===== src/rtl/quad_input_filter.sv =====
`default_nettype none
// ============================================================================
// Module   : quad_input_filter
// Brief    : Quadrature pin conditioner: synchronizer, stability filter,
//            Gray-code step checker and read-only statistics registers.
// Revision : 1.0 - initial release
// ============================================================================
module quad_input_filter #(
    parameter int FILTER_LEN  = 4,
    parameter int SYNC_STAGES = 2
) (
    input  logic        clk,
    input  logic        rst,
    input  logic        A_raw,
    input  logic        B_raw,
    output logic        A,
    output logic        B,
    output logic        step_err,
    input  logic        clr_stats,
    input  logic [15:0] addr,
    input  logic        cs,
    input  logic        rd,
    output logic [7:0]  data_out
);

    localparam logic [7:0] c_cnt_max    = 8'(FILTER_LEN - 1);
    localparam logic [7:0] c_filter_len = 8'(FILTER_LEN);

    // Channel index 1 is A, index 0 is B.
    logic [1:0] w_raw;
    logic [1:0] w_sync;
    logic [1:0] w_filt;
    logic [1:0] w_accept;
    logic [1:0] w_glitch;

    assign w_raw = {A_raw, B_raw};

    for (genvar i = 0; i < 2; i++) begin : g_chan
        logic [SYNC_STAGES-1:0] r_sync;
        logic [7:0]             r_cnt;
        logic                   r_filt;

        always_ff @(posedge clk) begin
            if (rst) begin
                r_sync <= '0;
                r_cnt  <= '0;
                r_filt <= 1'b0;
            end else begin
                r_sync <= {r_sync[SYNC_STAGES-2:0], w_raw[i]};
                if (r_sync[SYNC_STAGES-1] == r_filt) begin
                    r_cnt <= '0;
                end else if (r_cnt == c_cnt_max) begin
                    r_filt <= r_sync[SYNC_STAGES-1];
                    r_cnt  <= '0;
                end else begin
                    r_cnt <= r_cnt + 8'd1;
                end
            end
        end

        assign w_sync[i]   = r_sync[SYNC_STAGES-1];
        assign w_filt[i]   = r_filt;
        assign w_accept[i] = (r_sync[SYNC_STAGES-1] != r_filt) && (r_cnt == c_cnt_max);
        // A non-zero count that collapses back means the pulse was too short.
        assign w_glitch[i] = (r_sync[SYNC_STAGES-1] == r_filt) && (r_cnt != 8'd0);
    end

    assign A = w_filt[1];
    assign B = w_filt[0];

    // State encoding equals the filtered {A,B} pair.
    typedef enum logic [1:0] {
        S00 = 2'b00,
        S01 = 2'b01,
        S11 = 2'b11,
        S10 = 2'b10
    } state_t;

    state_t r_state;
    state_t w_state_next;
    state_t w_target;
    logic   r_dir;
    logic   w_dir_next;
    logic   r_step_err;
    logic   w_step_err_next;

    function automatic state_t f_forward(input state_t s);
        case (s)
            S00:     f_forward = S10;
            S10:     f_forward = S11;
            S11:     f_forward = S01;
            default: f_forward = S00;
        endcase
    endfunction

    assign w_target = state_t'({w_accept[1] ? w_sync[1] : w_filt[1],
                                w_accept[0] ? w_sync[0] : w_filt[0]});

    always_ff @(posedge clk) begin
        if (rst) begin
            r_state    <= S00;
            r_dir      <= 1'b0;
            r_step_err <= 1'b0;
        end else begin
            r_state    <= w_state_next;
            r_dir      <= w_dir_next;
            r_step_err <= w_step_err_next;
        end
    end

    always_comb begin
        w_state_next    = r_state;
        w_dir_next      = r_dir;
        w_step_err_next = 1'b0;
        case (w_accept)
            2'b11: begin
                w_state_next    = w_target;
                w_step_err_next = 1'b1;
            end
            2'b01, 2'b10: begin
                w_state_next = w_target;
                w_dir_next   = (w_target == f_forward(r_state));
            end
            default: ;
        endcase
    end

    assign step_err = r_step_err;

    logic [7:0] r_glitch_cnt;
    logic [7:0] r_err_cnt;
    logic [8:0] w_glitch_sum;

    assign w_glitch_sum = {1'b0, r_glitch_cnt} + {8'd0, w_glitch[1]} + {8'd0, w_glitch[0]};

    always_ff @(posedge clk) begin
        if (rst || clr_stats) begin
            r_glitch_cnt <= '0;
            r_err_cnt    <= '0;
        end else begin
            r_glitch_cnt <= w_glitch_sum[8] ? 8'hFF : w_glitch_sum[7:0];
            if (w_step_err_next && (r_err_cnt != 8'hFF)) begin
                r_err_cnt <= r_err_cnt + 8'd1;
            end
        end
    end

    always_comb begin
        data_out = 8'h00;
        if (cs && rd) begin
            case (addr)
                16'h0000: data_out = {5'b0, r_dir, w_filt[0], w_filt[1]};
                16'h0001: data_out = r_glitch_cnt;
                16'h0002: data_out = r_err_cnt;
                16'h0003: data_out = c_filter_len;
                default:  data_out = 8'h00;
            endcase
        end
    end

endmodule
`default_nettype wire


===== config.mk =====
export PLATFORM = asap7
export DESIGN_NAME = quad_input_filter
export DESIGN_NICKNAME = d
export VERILOG_FILES = /design/src/rtl/quad_input_filter.sv
export SDC_FILE = /design/constraint.sdc
export NUM_CORES = 1
export LEC_CHECK = 0
export BUFFER_PORTS_ARGS = -buffer_cell BUFx4_ASAP7_75t_R
export CORE_MARGIN = 1
export CORE_UTILIZATION = 35
export CORNER = WC
export DETAILED_ROUTE_END_ITERATION = 12
export PLACE_DENSITY = 0.6
export SLEW_MARGIN = 20
export SYNTH_ARGS = -nofsm -noshare
export SYNTH_HDL_FRONTEND = slang
export SYNTH_SLANG_ARGS = --single-unit

===== constraint.sdc =====
# times in ps, capacitances in fF
create_clock -name clk -period 778 [get_ports clk]
set_input_delay 116.7 -clock clk [delete_from_list [all_inputs] [get_ports clk]]
set_output_delay 116.7 -clock clk [all_outputs]
set_load 2 [all_outputs]

==> results.md, run 1 <==
* Post-layout util at 42.4%
* Critical R2R Capture: r_glitch_cnt[4]
* Peak supply drop at 987 uV
* Critical Path AT at 517 ps
* Hold Violations, Final at 0
* Avg Synthesized Cell Area at 0.133 um^2
* CP max stage cell: OR5x1
* Setup CP Type: primary input to output port
* Global route overflow at 0
* Drt first-iter violations at 45
* Worst slew pin tran at 165 ps
* Worst setup SP type: primary input
* Yosys warning count at 1
* Max Clk Rate at 1580 MHz
* Dominant cell type by area after synthesis: DFFHQNx1
* Post-route DRC at 0
* Die X at 11.4 um
* CTS Buf Count at 5
* Total track usage at 4.82%
* Vias in the first global route at 1928
* TritonCTS clock tree: built
* Clock sink total at 42
* Max Cap Viol at 0
* RSZ-0062 raised after global routing: false
* Crit path from: addr[5]
* Fillers at 444
* Reg2Reg Launch Point: g_chan[0].r_cnt[4]
* Library cells used by synthesis at 32
* Pre-CTS setup slack at 141 ps
* Root Buffer: BUFx2
* Mapped Nets at 259
* Register area share after synthesis at 39.3%
* Synth-to-Final Area Change at 17.4%
* Slew Viols, Final at 0
* Worst Reg-to-Reg Cells at 9
* Synth top area cells: DFFHQNx1, NOR2x1, AND3x1
* Final Cycle Share at 81.5%
* Synth Register Bits at 42
* Full die area at 131 um^2
* Largest net degree at the start of global routing at 15
* Total power at 0.0899 mW
* Critical Path Fanout Max at 8
* Status: complete, no violations
* Worst skew pair latency at 83 ps
* Post-DP HPWL at 391 um
* Final worst path period need at 634 ps
* DR vias/cell at 6.01
* Commonest non-fill, non-tap cell in the layout: DFFHQNx1
* Worst slew margin at 48.5%
* Post_cts resized at 0
* Setup TNS at 0 ps
* GPL Wtd Cong at 0.509
* Postcts setup bufs at 0
* CP max stage delay at 120 ps
* Syn Std Cell Area at 31.1 um^2
* Worst min path class: primary input to flop
* IO buf count at 33
* Deepest clock path buffer count at 2
* FF/Latch Area at 12.2 um^2
* WP data required at 661 ps
* I/O pin count at 34
* Share of post-route cells with drive strength above 1 at 37.2%
* Num rows at 34
* Final instance area at 36.6 um^2
* Hold-fix buffers, CTS at 0
* Antenna diode count at 0
* R2R setup slack at 204 ps
* Routed WL per cell at 1.52 um
* Nets at 289
* Vert. Die Dim at 11.4 um
* Critical path cell sequence: BUFx4, OR4x1, OR5x1, OR5x1, AO221x1, INVx2, BUFx4
* Commonest cells after routing, fill and taps aside: DFFHQNx1, BUFx4, NOR2x1
* PwrDens at 2460 nW/um^2
* Core area at 86.3 um^2
* Area after DPL at 35.6 um^2
* CP endpoint kind: output port
* Total Wirelength at 508 um
* Clock slew at reported path FFs at 62 ps
* Synth Instances at 235
* Clock skew at 9.12 ps
* Post-synth top area share at 39.3%
* Routed vias at 2009
* First drt pass iteration count at 4
* First-pass GRT wire length at 828 um
* Final Worst Setup Slack at 144 ps
* CP endpoint: data_out[2]
* Remaining antenna violation count at 0
* Starting Density at 36.1%
* H-Tree Depth at 2
* Final setup fails at 0
* Pleak at 499 nW
* Multi-input gate area at 17.2 um^2
power breakdown:
group	internal (mW)	switching, mW	total (mW)
clock network	0.0167	0.0167	0.0334
logic	0.00314	0.00229	0.00580
registers	0.0502	0.000302	0.0507
total	0.0701	0.0193	0.0899
layer usage:
metal	part of all wire, %	wire (um)	GRT usage [%]
M3	45	230	8.39
M7	0	0	0
M4	6.3	32	1.89
M5	5.9	30	2.74
M2	42	214	10.9
M6	0	0	0
worst max-delay path: cells and delay by family:
family                 cells  cell delay (ps)
buffers and inverters      3               82
AO/OA/AOI/OAI              1               67
AND/OR/NAND/NOR            3              250
registers in the layout (all words and copies together), names as in the netlist:
register,count
r_glitch_cnt,8
r_state,2
A,1
r_err_cnt,8
g_chan.r_sync,4
B,1
r_dir,1
g_chan.r_cnt,16
step_err,1
layout make-up:
type	count	share of cell area, %
inverter	19	2.31
clock inverter	1	0.199
sequential	42	33.5
timing repair buffer	33	9.21
tap	68	5.42
multi-input combinational	164	47.0
clock buffer	7	2.39
worst min path at each step:
stage | slack, ps | to | start | cells past startpoint
CTS | 56 | r_state[1] | rst | 2
global placement | 67 | g_chan[1].r_sync[1] | g_chan[1].r_sync[0] | 1
detailed placement | 67 | g_chan[1].r_sync[1] | g_chan[1].r_sync[0] | 1
finish | 61 | r_state[1] | rst | 2
floorplan | 67 | g_chan[1].r_sync[1] | g_chan[1].r_sync[0] | 1
global route | 52 | g_chan[0].r_sync[1] | rst | 2
cell usage after synthesis:
cell type   n
AO21x1      4
OR3x1      11
OR2x2       7
OA211x2     3
BUFx3       5
AO32x1      1
NAND3x1     2
AND5x1      1
INVx2       1
XOR2x2      9
AND4x1      7
BUFx2       4
XNOR2x2     4
OAI21x1     5
NAND2x1    15
AO221x1     1
BUFx6f      1
AOI21x1     8
INVx1      18
NOR2x1     21
OA21x2     10
AND2x4      1
XNOR2x1     1
OR4x1       6
AND3x4      1
DFFHQNx1   42
FAx1        1
AND2x2     15
AND4x2      2
OA22x2      5
OR5x1       3
AND3x1     20
cells by family (layout without fill, tap and decap cells):
| kind of cell | Yosys count | in the layout | share of synthesized area (%) |
|---|---|---|---|
| AND/OR/NAND/NOR | 112 | 112 | 33.7 |
| flip-flops | 42 | 42 | 39.3 |
| AO/OA/AOI/OAI | 37 | 37 | 13.6 |
| buffers and inverters | 29 | 60 | 5.52 |
| XOR/XNOR | 14 | 14 | 7.26 |
| adder cells (fa/ha/maj) | 1 | 1 | 0.655 |
through the flow:
step | cells | hold slack, ps
2_1_floorplan | 235 | 66.7
3_3_place_gp | 326 | 67.0
3_5_place_dp | 326 | 67.4
4_1_cts | 334 | 55.8
5_1_grt | 334 | 52.3
6_report | 334 | 61.0
Note: power is estimated with default switching activity, not from simulation.
==> run 2, diff against run 1 <==
--- a/config.mk
+++ b/config.mk
@@ -10,7 +10,7 @@
 export CORE_UTILIZATION = 35
 export CORNER = WC
 export DETAILED_ROUTE_END_ITERATION = 12
-export PLACE_DENSITY = 0.6
+export PLACE_DENSITY = 0.62
 export SLEW_MARGIN = 20
 export SYNTH_ARGS = -nofsm -noshare
 export SYNTH_HDL_FRONTEND = slang
==> constraint.sdc (replaced) <==
# times in ps, capacitances in fF
create_clock -name clk -period 538 [get_ports clk]
set_input_delay 80.7 -clock clk [delete_from_list [all_inputs] [get_ports clk]]
set_output_delay 80.7 -clock clk [all_outputs]
set_load 2 [all_outputs]
==> run 2 against run 1 <==
Net effect: die area is the same; largest cell class unchanged; highest routed layer unchanged; critical endpoint is now data_out[0]; clock skew grew 1.5 ps; critical path depth is the same; critical path type unchanged; first-iteration DRC count shrank 20%; non-clock buffer count grew 11; total power grew 45%; sequential power grew 44%; worst setup slack lost 130 ps; combinational power grew 47%; global-route usage grew 0.29 points; routed wire length grew 2.8%; largest power group unchanged.
==> results.md, run 2 (synthesis gave the netlist of run 1 again) <==
* Share of post-route cells with drive strength above 1 at 39.7% (+2.5 points)
* IO buf count at 33 (unchanged)
* Total power at 0.131 mW (+45%)
* I/O pin count at 34 (unchanged)
* Post_cts resized at 0 (unchanged)
* Crit path from: addr[5]
* Top Registers: g_chan.r_cnt: 16 flops, r_err_cnt: 8 flops, r_glitch_cnt: 8 flops
* M4 wire length at 23 um (-28%)
* Critical Path AT at 441 ps (-77 ps)
* CTS Buf Count at 5 (unchanged)
* Hold Violations, Final at 0 (unchanged)
* Largest register FFs at 16 (unchanged)
* Post-DP HPWL at 409 um (+4.6%)
* Worst setup SP type: primary input
* Post-route DRC at 0 (unchanged)
* Setup TNS at 0 ps (unchanged)
* Synth-to-Final Area Change at 20.0%
* TritonCTS clock tree: built
* Root Buffer: BUFx2
* Worst Reg-to-Reg Cells at 9 (unchanged)
* Slew Viols, Final at 0 (unchanged)
* Routed WL per cell at 1.51 um (-0.52%)
* Pleak at 515 nW (+3.3%)
* Worst skew pair latency at 84 ps (about the same)
* Worst slew pin tran at 157 ps (-7.85 ps)
* Share of power burned in registers at 56.0% (-0.4 points)
* Clk pwr share at 37.5% (+0.3 points)
* Core area at 86.3 um^2 (unchanged)
* Deepest clock path buffer count at 2 (unchanged)
* Net Switching at 0.0286 mW (+48%)
* CP endpoint: data_out[0]
* Final setup fails at 0 (unchanged)
* Drt first-iter violations at 36 (-20%)
* RSZ-0062 raised after global routing: false
* Max Cap Viol at 0 (unchanged)
* GPL Wtd Cong at 0.533 (+4.7%)
* M3 WL post-DR at 237 um (+3.0%)
* Full die area at 131 um^2 (unchanged)
* CP endpoint kind: output port
* Vert. Die Dim at 11.4 um (unchanged)
* Final worst path period need at 521 ps
* Pre-CTS setup slack at 15.3 ps (-126 ps)
* Multi-input gate area at 17.2 um^2 (unchanged)
* Num rows at 34 (unchanged)
* Final Worst Setup Slack at 16.7 ps (-127 ps)
* Hold-fix buffers, CTS at 0 (unchanged)
* Vias in the first global route at 2061 (+6.9%)
* Remaining antenna violation count at 0 (unchanged)
* Most flops, register: g_chan.r_cnt
* DR vias/cell at 5.99 (-0.49%)
* Critical R2R Capture: r_glitch_cnt[1]
* WP data required at 457 ps (-204 ps)
* Largest net degree at the start of global routing at 15 (unchanged)
* First drt pass iteration count at 2 (-2)
* Setup CP Type: primary input to output port
* Commonest non-fill, non-tap cell in the layout: DFFHQNx1
* H-Tree Depth at 2 (unchanged)
* Antenna diode count at 0 (unchanged)
* Total Wirelength at 522 um (+2.8%)
* Worst min path class: primary input to flop
* Combinational power share at 6.5% (about the same)
* Max Clk Rate at 1920 MHz
* PwrDens at 3490 nW/um^2 (+42%)
* Final Cycle Share at 96.9%
* Post-layout util at 43.3% (+0.93 points)
* Worst slew margin at 50.9% (+2.5 points)
* Clock skew at 10.7 ps (+1.54 ps)
* Peak supply drop at 1290 uV (+31%)
* Die X at 11.4 um (unchanged)
* Nets at 300 (+3.8%)
* Critical Path Fanout Max at 7 (-1)
* M3 GRT Util at 9.32% (+0.92 points)
* Cell-internal power at 0.101 mW (+45%)
* Starting Density at 36.1% (unchanged)
* Switching share of total power at 21.9% (+0.40 points)
* GR Layer Usage M2 at 11.8% (+0.86 points)
* Fillers at 429 (-3.4%)
* First-pass GRT wire length at 895 um (+8.1%)
* Fin Hold WS at 24.9 ps (-36.1 ps)
* Routed M2 length at 228 um (+6.5%)
* Routed vias at 2065 (+2.8%)
* Total track usage at 5.12% (+0.29 points)
* Status: complete, no violations
* Reg2Reg Launch Point: g_chan[0].r_cnt[6]
* Clock slew at reported path FFs at 66 ps (+3 ps)
* R2R setup slack at 19 ps (-185 ps)
* Commonest cells after routing, fill and taps aside: DFFHQNx1, BUFx4, NOR2x1
* FF/Latch Area at 12.2 um^2 (unchanged)
* Clock sink total at 42 (unchanged)
* Most crowded layer after global routing: M2
* Global route overflow at 0 (unchanged)
* Postcts setup bufs at 0 (unchanged)
* M4 GRT Util at 1.68% (-0.21 points)
-- run 2: cell types whose count changed in the layout (fill, tap and decap cells not counted), sizes merged --
cell  previous run  this run
BUF             40        51
-- run 2: worst min-delay path by stage --
stage                             start                   to  slack [ps]  cells past startpoint
global route                      B_raw  g_chan[0].r_sync[0]          21                      2
detailed placement  g_chan[1].r_sync[0]  g_chan[1].r_sync[1]          68                      1
global placement    g_chan[1].r_sync[0]  g_chan[1].r_sync[1]          67                      1
finish                              rst  g_chan[0].r_sync[1]          25                      2
floorplan           g_chan[1].r_sync[0]  g_chan[1].r_sync[1]          67                      1
CTS                                 rst  g_chan[0].r_sync[1]          22                      2
-- run 2: area by class of cell --
class	count	area share, %
clock inverter	1	0.195
timing repair buffer	44	11.2
inverter	19	2.26
sequential	42	32.8
tap	68	5.31
clock buffer	7	2.34
multi-input combinational	164	46.0
-- run 2: critical path, cell delays in order --
cell	delay (ps)
BUFx4	34
OR4x1	57
OR5x1	73
OR5x1	81
BUFx2	53
NOR2x1	22
BUFx4	38
-- run 2: power groups by stage --
stage          clock network (mW)  logic [mW]  registers, mW
6_report                   0.0490     0.00851         0.0730
5_1_grt                    0.0515     0.00896         0.0731
4_1_cts                    0.0497     0.00858         0.0731
3_5_place_dp                    0     0.00857         0.0762
3_3_place_gp                    0     0.00854         0.0762
2_1_floorplan                   0     0.00486         0.0761
-- run 2: per-layer routing --
layer,part of all wire [%],vias to the layer above
M1,-,878
M2,44,1100
M3,45,58
M4,4.4,29
M5,6.1,0
M6,0,0
M7,0,-
-- run 2: through the flow --
step                      cell area (um^2)  std cells
after floorplan                       31.1        235
after global routing                  37.4        345
after detailed placement              36.4        337
after global placement                36.4        337
final                                 37.4        345
after CTS                             37.4        345
==> run 3, diff against run 2 <==
==> constraint.sdc (replaced) <==
# times in ps, capacitances in fF
create_clock -name clk -period 538 [get_ports clk]
set_input_delay 80.7 -clock clk [delete_from_list [all_inputs] [get_ports clk]]
set_output_delay 80.7 -clock clk [all_outputs]
set_load 10 [all_outputs]
==> run 3 against run 2 <==
Net effect: cell area about the same; flip-flop and latch count unchanged; global-route usage down 0.18 points; critical path type unchanged; largest cell class unchanged; largest power group unchanged; highest routed layer unchanged.
==> results.md, run 3 (synthesis gave the netlist of run 1 again) <==
* Status: complete, no violations
* Total power at 0.130 mW (-0.18%)
* Antenna diode count at 0 (unchanged)
* Fin Hold WS at 25.5 ps (+0.596 ps)
* Die X at 11.4 um (unchanged)
* Top Registers: g_chan.r_cnt: 16 flops, r_err_cnt: 8 flops, r_glitch_cnt: 8 flops
* Setup CP Type: primary input to output port
* Commonest cells after routing, fill and taps aside: DFFHQNx1, BUFx4, NOR2x1
* First-pass GRT wire length at 868 um (-3.0%)
* Worst skew pair latency at 83 ps (about the same)
* Largest register FFs at 16 (unchanged)
* Worst slew pin tran at 159 ps (+2.32 ps)
* Hold-fix buffers, CTS at 0 (unchanged)
* I/O pin count at 34 (unchanged)
* Final Cycle Share at 97.9% (+0.96 points)
* Slew Viols, Final at 0 (unchanged)
* TritonCTS clock tree: built
* Worst setup SP type: primary input
* Setup TNS at 0 ps (unchanged)
* Full die area at 131 um^2 (unchanged)
* GPL Wtd Cong at 0.530 (-0.54%)
* Total track usage at 4.94% (-0.18 points)
* Max Clk Rate at 1900 MHz (-0.98%)
* Max Cap Viol at 0 (unchanged)
* Num rows at 34 (unchanged)
* Fillers at 449 (+4.7%)
* Clock slew at reported path FFs at 64 ps (about the same)
* Reg2Reg Launch Point: g_chan[0].r_cnt[6]
* Post_cts resized at 0 (unchanged)
* Worst hold start: rst
* Critical R2R Capture: r_glitch_cnt[4]
* Final instance area at 37.4 um^2 (about the same)
* CTS Buf Count at 5 (unchanged)
* R2R setup slack at 22 ps (+3 ps)
* Worst min path class: primary input to flop
* Area after DPL at 36.4 um^2 (about the same)
* Final Worst Setup Slack at 11.5 ps (-5.18 ps)
* Post-DP HPWL at 402 um (-1.7%)
* DR vias/cell at 6.02 (+0.53%)
* Hold depth at 2 (unchanged)
* Clock sink total at 42 (unchanged)
* Most flops, register: g_chan.r_cnt
* Pre-CTS setup slack at 8.11 ps (-7.16 ps)
* Worst Reg-to-Reg Cells at 9 (unchanged)
* Post-route DRC at 0 (unchanged)
* First drt pass iteration count at 4 (+2)
* Deepest clock path buffer count at 2 (unchanged)
* Peak supply drop at 1330 uV (+2.7%)
* Vias in the first global route at 2017 (-2.1%)
* H-Tree Depth at 2 (unchanged)
* Total Wirelength at 517 um (-0.96%)
* Post-Layout Cell Count at 345 (unchanged)
* Root Buffer: BUFx2
* Nets at 300 (unchanged)
* Final worst path period need at 527 ps (+5.18 ps)
* IO buf count at 33 (unchanged)
* Core area at 86.3 um^2 (unchanged)
* Remaining antenna violation count at 0 (unchanged)
* CP endpoint kind: output port
* Global route overflow at 0 (unchanged)
* Synth-to-Final Area Change at 20.0% (about the same)
* Commonest non-fill, non-tap cell in the layout: DFFHQNx1
* Starting Density at 36.1% (unchanged)
* Critical Path Fanout Max at 7 (unchanged)
* Largest net degree at the start of global routing at 15 (unchanged)
* Dpl cells at 337 (unchanged)
* Share of post-route cells with drive strength above 1 at 39.7% (unchanged)
* Pleak at 516 nW (+0.15%)
* Worst slew margin at 50.2% (-0.73 points)
* Final setup fails at 0 (unchanged)
* Critical Path AT at 446 ps (+5 ps)
* RSZ-0062 raised after global routing: false
* Drt first-iter violations at 26 (-28%)
* Clock skew at 9.28 ps (-1.38 ps)
* Hold worst-path end: g_chan[0].r_sync[1]
* Vert. Die Dim at 11.4 um (unchanged)
* Hold Violations, Final at 0 (unchanged)
* Postcts setup bufs at 0 (unchanged)
* WP data required at 457 ps (about the same)
* Routed vias at 2076 (+0.53%)
* PwrDens at 3490 nW/um^2 (-0.22%)
* Post-layout util at 43.3% (about the same)
* Routed WL per cell at 1.50 um (-0.96%)
run 3: changes by cell type in the layout (fill, tap and decap cells not counted):
cell and delta:
BUFx2 -1, BUFx3 +1
run 3: cell type report:
type / instances / area (um^2) / share of cell area (%)
Multi-Input combinational cell: 164 / 17.2 / 45.9
Sequential cell: 42 / 12.2 / 32.8
Timing Repair Buffer: 44 / 4.18 / 11.2
Tap cell: 68 / 1.98 / 5.30
Clock buffer: 7 / 0.875 / 2.34
Inverter: 19 / 0.846 / 2.26
Clock inverter: 1 / 0.0729 / 0.195
run 3: worst max-delay path by stage:
stage / cells past startpoint / to / start / slack (ps)
2_1_floorplan: 9 / r_glitch_cnt[1] / g_chan[0].r_cnt[2] / 16
3_3_place_gp: 7 / data_out[0] / addr[5] / 13
3_5_place_dp: 7 / data_out[1] / addr[5] / 8
4_1_cts: 7 / data_out[1] / addr[5] / 8
5_1_grt: 7 / data_out[1] / addr[5] / 1
6_report: 7 / data_out[1] / addr[5] / 11
run 3: power by group:
part           leakage [nW]  internal (mW)  switching, mW
sequential              106         0.0727       0.000252
clock                  16.6         0.0241         0.0246
combinational           393        0.00463        0.00350
total                   516          0.101         0.0283
run 3: worst max-delay path, stage by stage:
cell and delay (ps):
BUFx4 34, OR4x1 57, OR5x1 72, OR5x1 81, BUFx3 46, NOR2x1 20, BUFx4 53
run 3: per-layer routing:
metal | GRT usage, % | routed length [um] | vias to the layer above
M1 | - | - | 878
M6 | 0 | 0 | 0
M7 | 0 | 0 | -
M2 | 11.6 | 223 | 1078
M3 | 8.85 | 237 | 85
M4 | 1.68 | 28 | 35
M5 | 2.18 | 27 | 0
